**config.mk**
```make
export PLATFORM = asap7
export DESIGN_NAME = note_cmd_unit
export DESIGN_NICKNAME = d
export VERILOG_FILES = /design/src/rtl/note_cmd_unit.sv
export SDC_FILE = /design/constraint.sdc
export NUM_CORES = 1
export LEC_CHECK = 0
export BUFFER_PORTS_ARGS = -buffer_cell BUFx2_ASAP7_75t_R
export CAP_MARGIN = 5
export CORE_ASPECT_RATIO = 1.25
export CORE_MARGIN = 2
export CORE_UTILIZATION = 58
export CORNER = BC
export CTS_CLUSTER_SIZE = 14
export DETAILED_ROUTE_END_ITERATION = 7
export PLACE_DENSITY = 0.8
export RECOVER_POWER = 100
export SYNTH_ARGS = -nofsm -noshare
export SYNTH_HDL_FRONTEND = slang
export SYNTH_SLANG_ARGS = --single-unit
```
**constraint.sdc**
```tcl
# times in ps, capacitances in fF
create_clock -name clk -period 740 [get_ports clk]
set_input_delay 111 -clock clk [delete_from_list [all_inputs] [get_ports clk]]
set_output_delay 111 -clock clk [all_outputs]
set_load 5 [all_outputs]
```
**src/rtl/note_cmd_unit.sv**
```systemverilog
// ============================================================================
// Module      : note_cmd_unit
// Description : Decodes write_32 command words into tone period, gate and
//               envelope pulses, with tick-paced glide between notes.
// Revision    : 1.0 - initial release
// ============================================================================
`default_nettype none

module note_cmd_unit #(
    parameter int unsigned TICK_DIV_RST = 1000
) (
    input  logic        clk,
    input  logic        rst_b,
    input  logic [31:0] cmd_data,
    input  logic        cmd_valid,
    output logic        cmd_ready,
    output logic [22:0] period,
    output logic        gate,
    output logic        note_on,
    output logic        note_off,
    output logic        bad_cmd
);

    typedef enum logic [1:0] {
        S_IDLE   = 2'd0,
        S_DECODE = 2'd1,
        S_GLIDE  = 2'd2
    } state_t;

    localparam logic [3:0] c_OP_NOTE  = 4'h0;
    localparam logic [3:0] c_OP_GLIDE = 4'h1;
    localparam logic [3:0] c_OP_TICK  = 4'h2;

    state_t      r_state, w_state_nxt;
    logic        r_ready;
    logic [3:0]  r_op;
    logic [22:0] r_arg;
    logic        r_from_glide;
    logic [22:0] r_period, r_target;
    logic        r_gate, r_note_on, r_note_off, r_bad_cmd;
    logic [15:0] r_step;
    logic [19:0] r_div, r_cnt;

    logic        w_accept, w_tick, w_unused;
    logic [19:0] w_div_eff, w_tick_last;
    logic [22:0] w_diff, w_move, w_glide_period, w_period_cur;
    logic [22:0] w_d_period, w_d_target;
    logic        w_d_gate, w_d_on, w_d_off, w_d_bad;
    logic [15:0] w_d_step;
    logic [19:0] w_d_div;

    assign w_unused    = ^cmd_data[27:23];
    assign w_accept    = cmd_valid & r_ready;
    assign w_div_eff   = (r_div == 20'd0) ? 20'd1 : r_div;
    assign w_tick_last = w_div_eff - 20'd1;
    // >= rather than == so a tick_div shrunk mid-glide still wraps promptly
    assign w_tick      = (r_state == S_GLIDE) && (r_cnt >= w_tick_last);

    assign w_diff         = (r_period < r_target) ? (r_target - r_period) : (r_period - r_target);
    assign w_move         = ({7'd0, r_step} < w_diff) ? {7'd0, r_step} : w_diff;
    assign w_glide_period = (r_period < r_target) ? (r_period + w_move) : (r_period - w_move);
    assign w_period_cur   = w_tick ? w_glide_period : r_period;

    always_comb begin
        w_d_period = r_period;
        w_d_target = r_target;
        w_d_gate   = r_gate;
        w_d_on     = 1'b0;
        w_d_off    = 1'b0;
        w_d_bad    = 1'b0;
        w_d_step   = r_step;
        w_d_div    = r_div;
        case (r_op)
            c_OP_NOTE: begin
                if (r_arg != 23'd0) begin
                    w_d_target = r_arg;
                    if (!r_gate) begin
                        w_d_period = r_arg;
                        w_d_gate   = 1'b1;
                        w_d_on     = 1'b1;
                    end else if (r_step == 16'd0) begin
                        w_d_period = r_arg;
                    end
                end else if (r_gate) begin
                    // release keeps sounding at the current pitch
                    w_d_gate   = 1'b0;
                    w_d_off    = 1'b1;
                    w_d_target = r_period;
                end
            end
            c_OP_GLIDE: w_d_step = r_arg[15:0];
            c_OP_TICK:  w_d_div  = r_arg[19:0];
            default:    w_d_bad  = 1'b1;
        endcase
    end

    always_comb begin
        w_state_nxt = r_state;
        case (r_state)
            S_IDLE: begin
                if (w_accept) w_state_nxt = S_DECODE;
            end
            S_DECODE: begin
                w_state_nxt = (w_d_period != w_d_target) ? S_GLIDE : S_IDLE;
            end
            S_GLIDE: begin
                if (w_accept)                        w_state_nxt = S_DECODE;
                else if (w_period_cur == r_target)   w_state_nxt = S_IDLE;
            end
            default: w_state_nxt = S_IDLE;
        endcase
    end

    always_ff @(posedge clk or negedge rst_b) begin
        if (!rst_b) begin
            r_state      <= S_IDLE;
            r_ready      <= 1'b0;
            r_op         <= 4'd0;
            r_arg        <= 23'd0;
            r_from_glide <= 1'b0;
            r_period     <= 23'd0;
            r_target     <= 23'd0;
            r_gate       <= 1'b0;
            r_note_on    <= 1'b0;
            r_note_off   <= 1'b0;
            r_bad_cmd    <= 1'b0;
            r_step       <= 16'd0;
            r_div        <= 20'(TICK_DIV_RST);
            r_cnt        <= 20'd0;
        end else begin
            r_state    <= w_state_nxt;
            r_ready    <= (w_state_nxt != S_DECODE);
            r_note_on  <= 1'b0;
            r_note_off <= 1'b0;
            r_bad_cmd  <= 1'b0;
            if (w_accept) begin
                r_op         <= cmd_data[31:28];
                r_arg        <= cmd_data[22:0];
                r_from_glide <= (r_state == S_GLIDE);
            end
            if (r_state == S_GLIDE) begin
                if (w_tick) begin
                    r_cnt    <= 20'd0;
                    r_period <= w_glide_period;
                end else begin
                    r_cnt <= r_cnt + 20'd1;
                end
            end
            if (r_state == S_DECODE) begin
                r_period   <= w_d_period;
                r_target   <= w_d_target;
                r_gate     <= w_d_gate;
                r_note_on  <= w_d_on;
                r_note_off <= w_d_off;
                r_bad_cmd  <= w_d_bad;
                r_step     <= w_d_step;
                r_div      <= w_d_div;
                // a retarget mid-glide keeps the tick phase running
                if (!r_from_glide) r_cnt <= 20'd0;
            end
        end
    end

    assign cmd_ready = r_ready;
    assign period    = r_period;
    assign gate      = r_gate;
    assign note_on   = r_note_on;
    assign note_off  = r_note_off;
    assign bad_cmd   = r_bad_cmd;

endmodule

`default_nettype wire

```
==> metrics, run 1 <==
status complete, but fails checks; failing checks setup timing; Yosys top cell area share 21.84%; Setup WS post-layout -12.06 ps; Vias 21673; gr ovfl total 0; worst setup path category reg2reg; post-layout minimum cycle time 752.1 ps; number of cell rows 83; top_reg_cell synth DFFASRHQNx1; Core ar. 404.2 um^2; RSZ-0062 raised after global routing yes; final worst-path cycle share 101.6%; diodes inserted 0; final hold viol count 0; total global-route track usage 13.94%; max-cap viol count 0; GRT M3 Usage 30.55%; Clock Tree Buf Depth 2; Worst path slowest cell DFFASRHQNx1; final setup fails 1; setup TNS -12.06 ps; Initial Util 58.83%; count leader, synth AO21x1; Worst path max stage delay 48 ps; vias in the first global route 19039; Post-Syn Instances 1929; CTS Buf Count 17; clock transition at the registers of the reported paths 12 ps; post-route ant nets 0; Max-slew headroom 32.14%; Skew-Pair Late Insertion Delay 63 ps; TritonCTS clock tree done; M2 Use GR 28.62%; fraction of layout cells with a size suffix above 1 43.35%; Final Slew Violations 0; post-synth cell types 50; die area 589.0 um^2; sequential area share after synthesis 21.84%; Post-synth ARST share 100.0%; Avg Cell Area, Syn 0.1233 um^2; Worst EP arrival 806 ps; DRC violations left 0; final wirelength 7034 um; WP data required 794 ps; Routed wire per std cell 2.826 um; CP Capture Type flop; Worst-Margin Slew 217.2 ps; TritonCTS Sinks 137; Clock Root Buffer BUFx8; top cells by area, synth DFFASRHQNx1 22%, AO21x1 7.1%, XNOR2x2 6.7%; H-tree depth 4; M4 Use GR 3.338%; I/O pins 63; FF+latch count, synth 137; drt initial violations 598; nets 2348; detailed-route vias per instance 8.708; DIE WIDTH 22.11 um; top post-synthesis cells by count 193 x AO21x1, 165 x NAND2x1, 157 x AND2x2, 137 x DFFASRHQNx1, 136 x BUFx2; Worst setup SP type flop; Syn. warnings 1; HPWL reported at the end of detailed placement 5466 um; Mapped Area 237.8 um^2; P&R area growth vs syn 17.20%; first-pass GRT wire length 10390 um; Top cell by count, worst path OR4x1; f_max 1330 MHz; post-route clock skew 6.998 ps; cts hold-fix bufs 0; critical-path maximum fanout 6; hold crit path type reg2reg; port bufs 57; Die Ht 26.64 um; cell taking the most area after synthesis DFFASRHQNx1; TritonRoute pass-1 iters 5; GPL Wtd Cong 0.6448; most used routing layer M3; pin count of the biggest net entering global routing 54
## sequential cells by signal, indices dropped and copies added, names as in the netlist
| register | count |
|---|---|
| bad_cmd | 1 |
| cmd_ready | 1 |
| gate | 1 |
| note_off | 1 |
| note_on | 1 |
| period | 23 |
| r_arg | 23 |
| r_cnt | 20 |
| r_div | 20 |
| r_from_glide | 1 |
| r_op | 4 |
| r_state | 2 |
| r_step | 16 |
| r_target | 23 |
## stage by stage
step	instances	setup WS (ps)	hold WS [ps]	cell area [um^2]	utilization, %
after floorplan	2065	-29.32	42.69	244.2	-
after global placement	2432	-12.73	44.23	268.1	66.33
after detailed placement	2433	-17.65	45.20	268.4	66.41
after CTS	2483	0.01921	45.40	278.3	68.86
after global routing	2489	-24.84	46.15	278.7	68.95
final	2489	-12.06	45.23	278.7	68.95
## layout make-up
class	instances	area (um^2)
inverter	119	5.322
multi-input combinational	1514	169.1
clock inverter	9	1.312
timing repair buffer	384	33.85
sequential	137	51.93
tap	166	4.841
fill	1985	125.5
clock buffer	23	6.328
tie	137	5.992
## cell families (layout without fill, tap and decap cells)
family                     count (synthesis)  count (layout)  share of synthesized area (%)
DFF                                      137             137                          21.84
buffers and inverters                    278             535                          7.468
other                                      1             137                        0.01839
xor gates and xnor gates                 123             123                          8.327
adders and majority gates                 29              29                          1.692
AOI/OAI and AO/OA                        668             669                          33.50
and+or+nand+nor                          693             693                          27.15
## critical path: cells and delay by family (launching register included)
family | cells | cell delay, ps
AND/OR/NAND/NOR | 11 | 250
buffers and inverters | 4 | 69
adder cells (fa/ha/maj) | 4 | 98
AO/OA/AOI/OAI | 11 | 252
XOR/XNOR | 1 | 18
flip-flops | 1 | 48
## routing by layer
metal | wire length [um] | part of all wire [%]
M4 | 1036 | 15
M3 | 3644 | 52
M2 | 1949 | 28
M6 | 3 | 0.043
M5 | 400 | 5.7
M7 | 0 | 0
## placed cells by master (no fill, tap or decap), types with 76 or more instances in the layout
master,Yosys,layout
AND2x2,157,157
AND3x1,89,86
AO21x1,193,186
BUFx3,16,304
DFFASRHQNx1,137,137
INVx1,112,112
NAND2x1,165,164
OA211x2,76,76
OA21x2,101,101
TIEHIx1,1,137
XNOR2x2,99,99
## worst paths after layout
path | from | endpoint | slack, ps | cells after the start
min in group asynchronous | rst_b | r_cnt[7] | 71 | 1
max in group asynchronous | rst_b | period[20] | 528 | 2
hold reg to reg | r_div[6] | r_div[6] | 45 | 1
setup reg to reg | period[0] | r_state[1] | -12 | 31
hold / removal | r_div[6] | r_div[6] | 45 | 1
setup / recovery | period[0] | r_state[1] | -12 | 31
## timing repair
item | 4_1_cts | 5_1_grt
gates resized for setup | 16 | 1
setup buffers | 17 | 6
cloned | 1 | 0
pin swaps | 38 | 6
endpoints found under the setup margin | 1 | 1
Power of run 1 is not shown: default switching activity piles up to over one toggle a cycle in this logic, so the estimate is an artifact.
==> run 2: changes to the inputs <==
- CTS_BUF_LIST: default -> BUFx8_ASAP7_75t_R
==> run 2 against run 1 <==
The flow still finishes with violations (setup timing); via count is 0.64% lower; first-iteration DRC count decreased by 12%; sequential cell count is the same; clock skew decreased by 2.4 ps; critical endpoint unchanged.
==> metrics, run 2 (synthesis gave the netlist of run 1 again) <==
status complete, but fails checks; failing checks setup timing; Worst path max stage delay 44 ps; post-layout minimum cycle time 748.5 ps; detailed-route vias per instance 8.666; P&R area growth vs syn 15.94%; WP data required 785 ps; hold crit path type reg2reg; Final Slew Violations 0; diodes inserted 0; nets 2344; final core occ 68.21%; R2R setup slack -8 ps; pin count of the biggest net entering global routing 54; max-cap viol count 0; first-pass GRT wire length 10300 um; number of cell rows 83; area of the multi-input gates 169.3 um^2; GPL Wtd Cong 0.6448; TritonCTS Sinks 137; Clock Root Buffer BUFx8; Setup WS post-layout -8.465 ps; Top cell by count, worst path OR4x1; Die Ht 26.64 um; total global-route track usage 13.78%; f_max 1336 MHz; fraction of layout cells with a size suffix above 1 43.34%; commonest non-fill, non-tap cells in the layout 299 x BUFx3, 186 x AO21x1, 161 x NAND2x1; most common cell after layout, fill and taps aside BUFx3; I/O pins 63; Worst path slowest cell DFFASRHQNx1; Core ar. 404.2 um^2; clock transition at the registers of the reported paths 13 ps; CP Capture Type flop; Vias 21535; TritonCTS clock tree done; HPWL reported at the end of detailed placement 5466 um; die area 589.0 um^2; Initial Util 58.83%; instance area after placement 268.4 um^2; Max-slew headroom 34.54%; drt initial violations 527; Worst EP arrival 793 ps; port bufs 57; final instance area 275.7 um^2; Reg area 51.93 um^2; fin cells 2485; DRC violations left 0; final hold viol count 0; cts hold-fix bufs 0; Worst setup SP type flop; H-tree depth 4; Routed wire per std cell 2.799 um; Place WS -17.65 ps; hold depth 1; final worst-path cycle share 101.1%; worst setup path category reg2reg; Fill cells 2021; critical-path maximum fanout 5; gr ovfl total 0; RSZ-0062 raised after global routing yes; # placed instances 2433; R2R cell count 29; DIE WIDTH 22.11 um; vias in the first global route 18905; final wirelength 6955 um; CTS Buf Count 17; final setup fails 1; post-route clock skew 4.624 ps; post-route ant nets 0; TritonRoute pass-1 iters 4; Worst-Margin Slew 209.5 ps; Clock Tree Buf Depth 2; Skew-Pair Late Insertion Delay 51 ps
run 2: cell count changes in the layout (fill, tap and decap cells not counted):
cell / before / now
BUFx16f: 16 / 0
BUFx2: 62 / 60
BUFx3: 304 / 299
INVx2: 6 / 9
BUFx8: 2 / 18
INVx1: 112 / 113
NAND2x1: 164 / 161
BUFx6f: 19 / 20
NAND2x2: 1 / 4
BUFx12: 3 / 0
INVx3: 2 / 3
run 2: layer usage:
metal	part of all wire [%]	vias up	routed length, um	track usage [%]
M6	0	4	0	0
M1	-	7601	-	-
M7	0.043	-	3	0
M3	52	2093	3599	30.11
M4	15	246	1016	3.107
M5	5.5	6	385	4.921
M2	28	11585	1949	28.58
run 2: area by class of cell:
cell class | count | area share [%]
Clock buffer | 18 | 1.142
Clock inverter | 14 | 0.5712
Inverter | 119 | 1.941
Multi-Input combinational cell | 1514 | 61.40
Sequential cell | 137 | 18.84
Tap cell | 166 | 1.756
Tie cell | 137 | 2.174
Timing Repair Buffer | 380 | 12.17
run 2: metrics by stage:
| step | setup TNS (ps) | hold slack [ps] |
|---|---|---|
| final | -8.465 | 45.67 |
| after detailed placement | -17.65 | 45.20 |
| after floorplan | -37.36 | 42.69 |
| after CTS | 0 | 45.41 |
| after global placement | -12.73 | 44.23 |
| after global routing | -23.95 | 46.31 |
run 2: critical path: cells and delay by family, from the launching register on:
kind | cells | cell delay [ps]
AO/OA/AOI/OAI | 12 | 290
XOR/XNOR | 3 | 66
buffers and inverters | 3 | 42
AND/OR/NAND/NOR | 9 | 240
flip-flops | 1 | 44
adder cells (fa/ha/maj) | 2 | 51
run 2: worst paths after layout:
check,to,start
worst max-delay path,r_state[1],r_target[1]
worst min-delay path,r_div[6],r_div[6]
worst max register to register,r_state[1],r_target[1]
max in group asynchronous,r_div[15],rst_b
worst min register to register,r_div[6],r_div[6]
min in group asynchronous,r_cnt[5],rst_b
run 2: repair_timing:
action	in CTS	in global routing
resized for setup	19	3
setup buffers	17	4
setup endpoints to repair	1	1
pin swaps	38	21
gates cloned	1	0
Power of run 2 is left out for the same reason.
==> run 3: changes to the inputs <==
- PLACE_DENSITY: 0.8 -> 0.84
==> run 3 against run 2 <==
Die area did not move; register-to-register slack got worse by 21 ps; clock skew rose by 2.6 ps; first-iteration DRC count rose by 15%; design area fell by 0.36%; critical path depth fell by 2; sequential cell count did not move; critical path type unchanged; utilization fell by 0.25 points; the flow finishes with violations (slew limit, setup timing); global-route usage rose by 0.33 points; clock-buffer cell count did not move; routed wire length rose by 2.9%.
==> metrics, run 3 (synthesis gave the netlist of run 1 again) <==
status complete, but fails checks; failing checks slew limit, setup timing; Worst setup SP type flop; f_max 1299 MHz; R2R cell count 27; worst reg2reg path startpoint r_target[0]; GPL Wtd Cong 0.6876; Worst path max stage delay 57 ps; HPWL reported at the end of detailed placement 5487 um; CTS Buf Count 17; first-pass GRT wire length 10500 um; DIE WIDTH 22.11 um; setup TNS -30.48 ps; diodes inserted 0; R2R setup slack -30 ps; Core ar. 404.2 um^2; Clock Tree Buf Depth 2; post-route clock skew 7.252 ps; Crit. path cell count 27; hold crit path type reg2reg; crit path from r_target[0]; max-cap viol count 0; nets 2320; H-tree depth 4; number of cell rows 83; total global-route track usage 14.11%; Final Slew Violations 35; CP top delay family simple AND/OR/NAND/NOR gates; fin cells 2461; Routed wire per std cell 2.909 um; Vias 21753; post-route ant nets 0; Worst path slowest cell DFFASRHQNx1; pin count of the biggest net entering global routing 71; Initial Util 58.83%; final worst-path cycle share 104.0%; most common cell after layout, fill and taps aside BUFx3; drt initial violations 608; TritonCTS Sinks 137; Setup WS post-layout -29.94 ps; Worst R2R End r_state[1]; Max-slew headroom -13.00%; worst setup path category reg2reg; final core occ 67.96%; TritonCTS clock tree done; Die Ht 26.64 um; gr ovfl total 0; P&R area growth vs syn 15.52%; Worst EP arrival 815 ps; Clock Root Buffer BUFx8; Skew-Pair Late Insertion Delay 54 ps; port bufs 57; Worst-Margin Slew 361.6 ps; die area 589.0 um^2; fraction of layout cells with a size suffix above 1 42.70%; critical-path maximum fanout 8; cts hold-fix bufs 0; I/O pins 63; DRC violations left 0; crit path capture r_state[1]; CP Capture Type flop; vias in the first global route 19302; TritonRoute pass-1 iters 4; final wirelength 7159 um; final setup fails 2; clock transition at the registers of the reported paths 16 ps; RSZ-0062 raised after global routing yes; WP data required 785 ps; worst hold margin 44.82 ps; Worst Path Buf+Inv 0; # placed instances 2420; post-layout minimum cycle time 769.9 ps; final hold viol count 0; commonest non-fill, non-tap cells in the layout 269 x BUFx3, 186 x AO21x1, 163 x NAND2x1; detailed-route vias per instance 8.839
-- run 3: cell types whose count changed in the layout (fill, tap and decap cells not counted), moves of 2 or more --
cell,change
NAND2x1,+2
INVx2,-2
CKINVDCx6p67,+4
AND2x2,-4
BUFx2,+9
AND2x4,+4
INVx1,-2
BUFx3,-30
NAND2x2,-2
INVx5,-2
-- run 3: layer usage --
metal	vias up	routed length [um]	global-route usage, %
M7	-	9	0.2194
M6	4	3	0.04182
M5	8	487	6.005
M4	303	1099	4.012
M3	2261	3666	30.52
M2	11628	1893	27.84
M1	7549	-	-
-- run 3: final cells by class --
type / instances / area [um^2]
fillers: 1883 / 129.5
repair buffers: 357 / 31.33
multi-input cells: 1513 / 169.1
well taps: 166 / 4.841
clock buffers: 18 / 3.149
inverters: 119 / 5.351
clock inverters: 14 / 2.974
tie cells: 137 / 5.992
flip-flops and latches: 137 / 51.93
-- run 3: worst min-delay path by stage --
stage	slack [ps]	cells past startpoint	start	endpoint
finish	45	1	r_div[6]	r_div[6]
global route	46	1	r_div[6]	r_div[6]
global placement	44	1	r_div[6]	r_div[6]
floorplan	43	1	r_div[6]	r_div[6]
CTS	45	1	r_div[6]	r_div[6]
detailed placement	45	1	r_div[6]	r_div[6]
-- run 3: timing repair --
action	4_1_cts	5_1_grt
resized for setup	7	14
setup buffers	5	4
endpoints found under the hold margin	0	0
pin swaps	6	3
setup endpoints to repair	1	4
-- run 3: metrics by stage --
stage               worst slack [ps]  instance area (um^2)
floorplan                     -29.32                 244.2
global placement              -9.566                 267.1
detailed placement            -17.34                 267.1
CTS                           -12.49                 273.8
global route                  -35.18                 274.7
finish                        -29.94                 274.7
Power of run 3 is left out for the same reason.
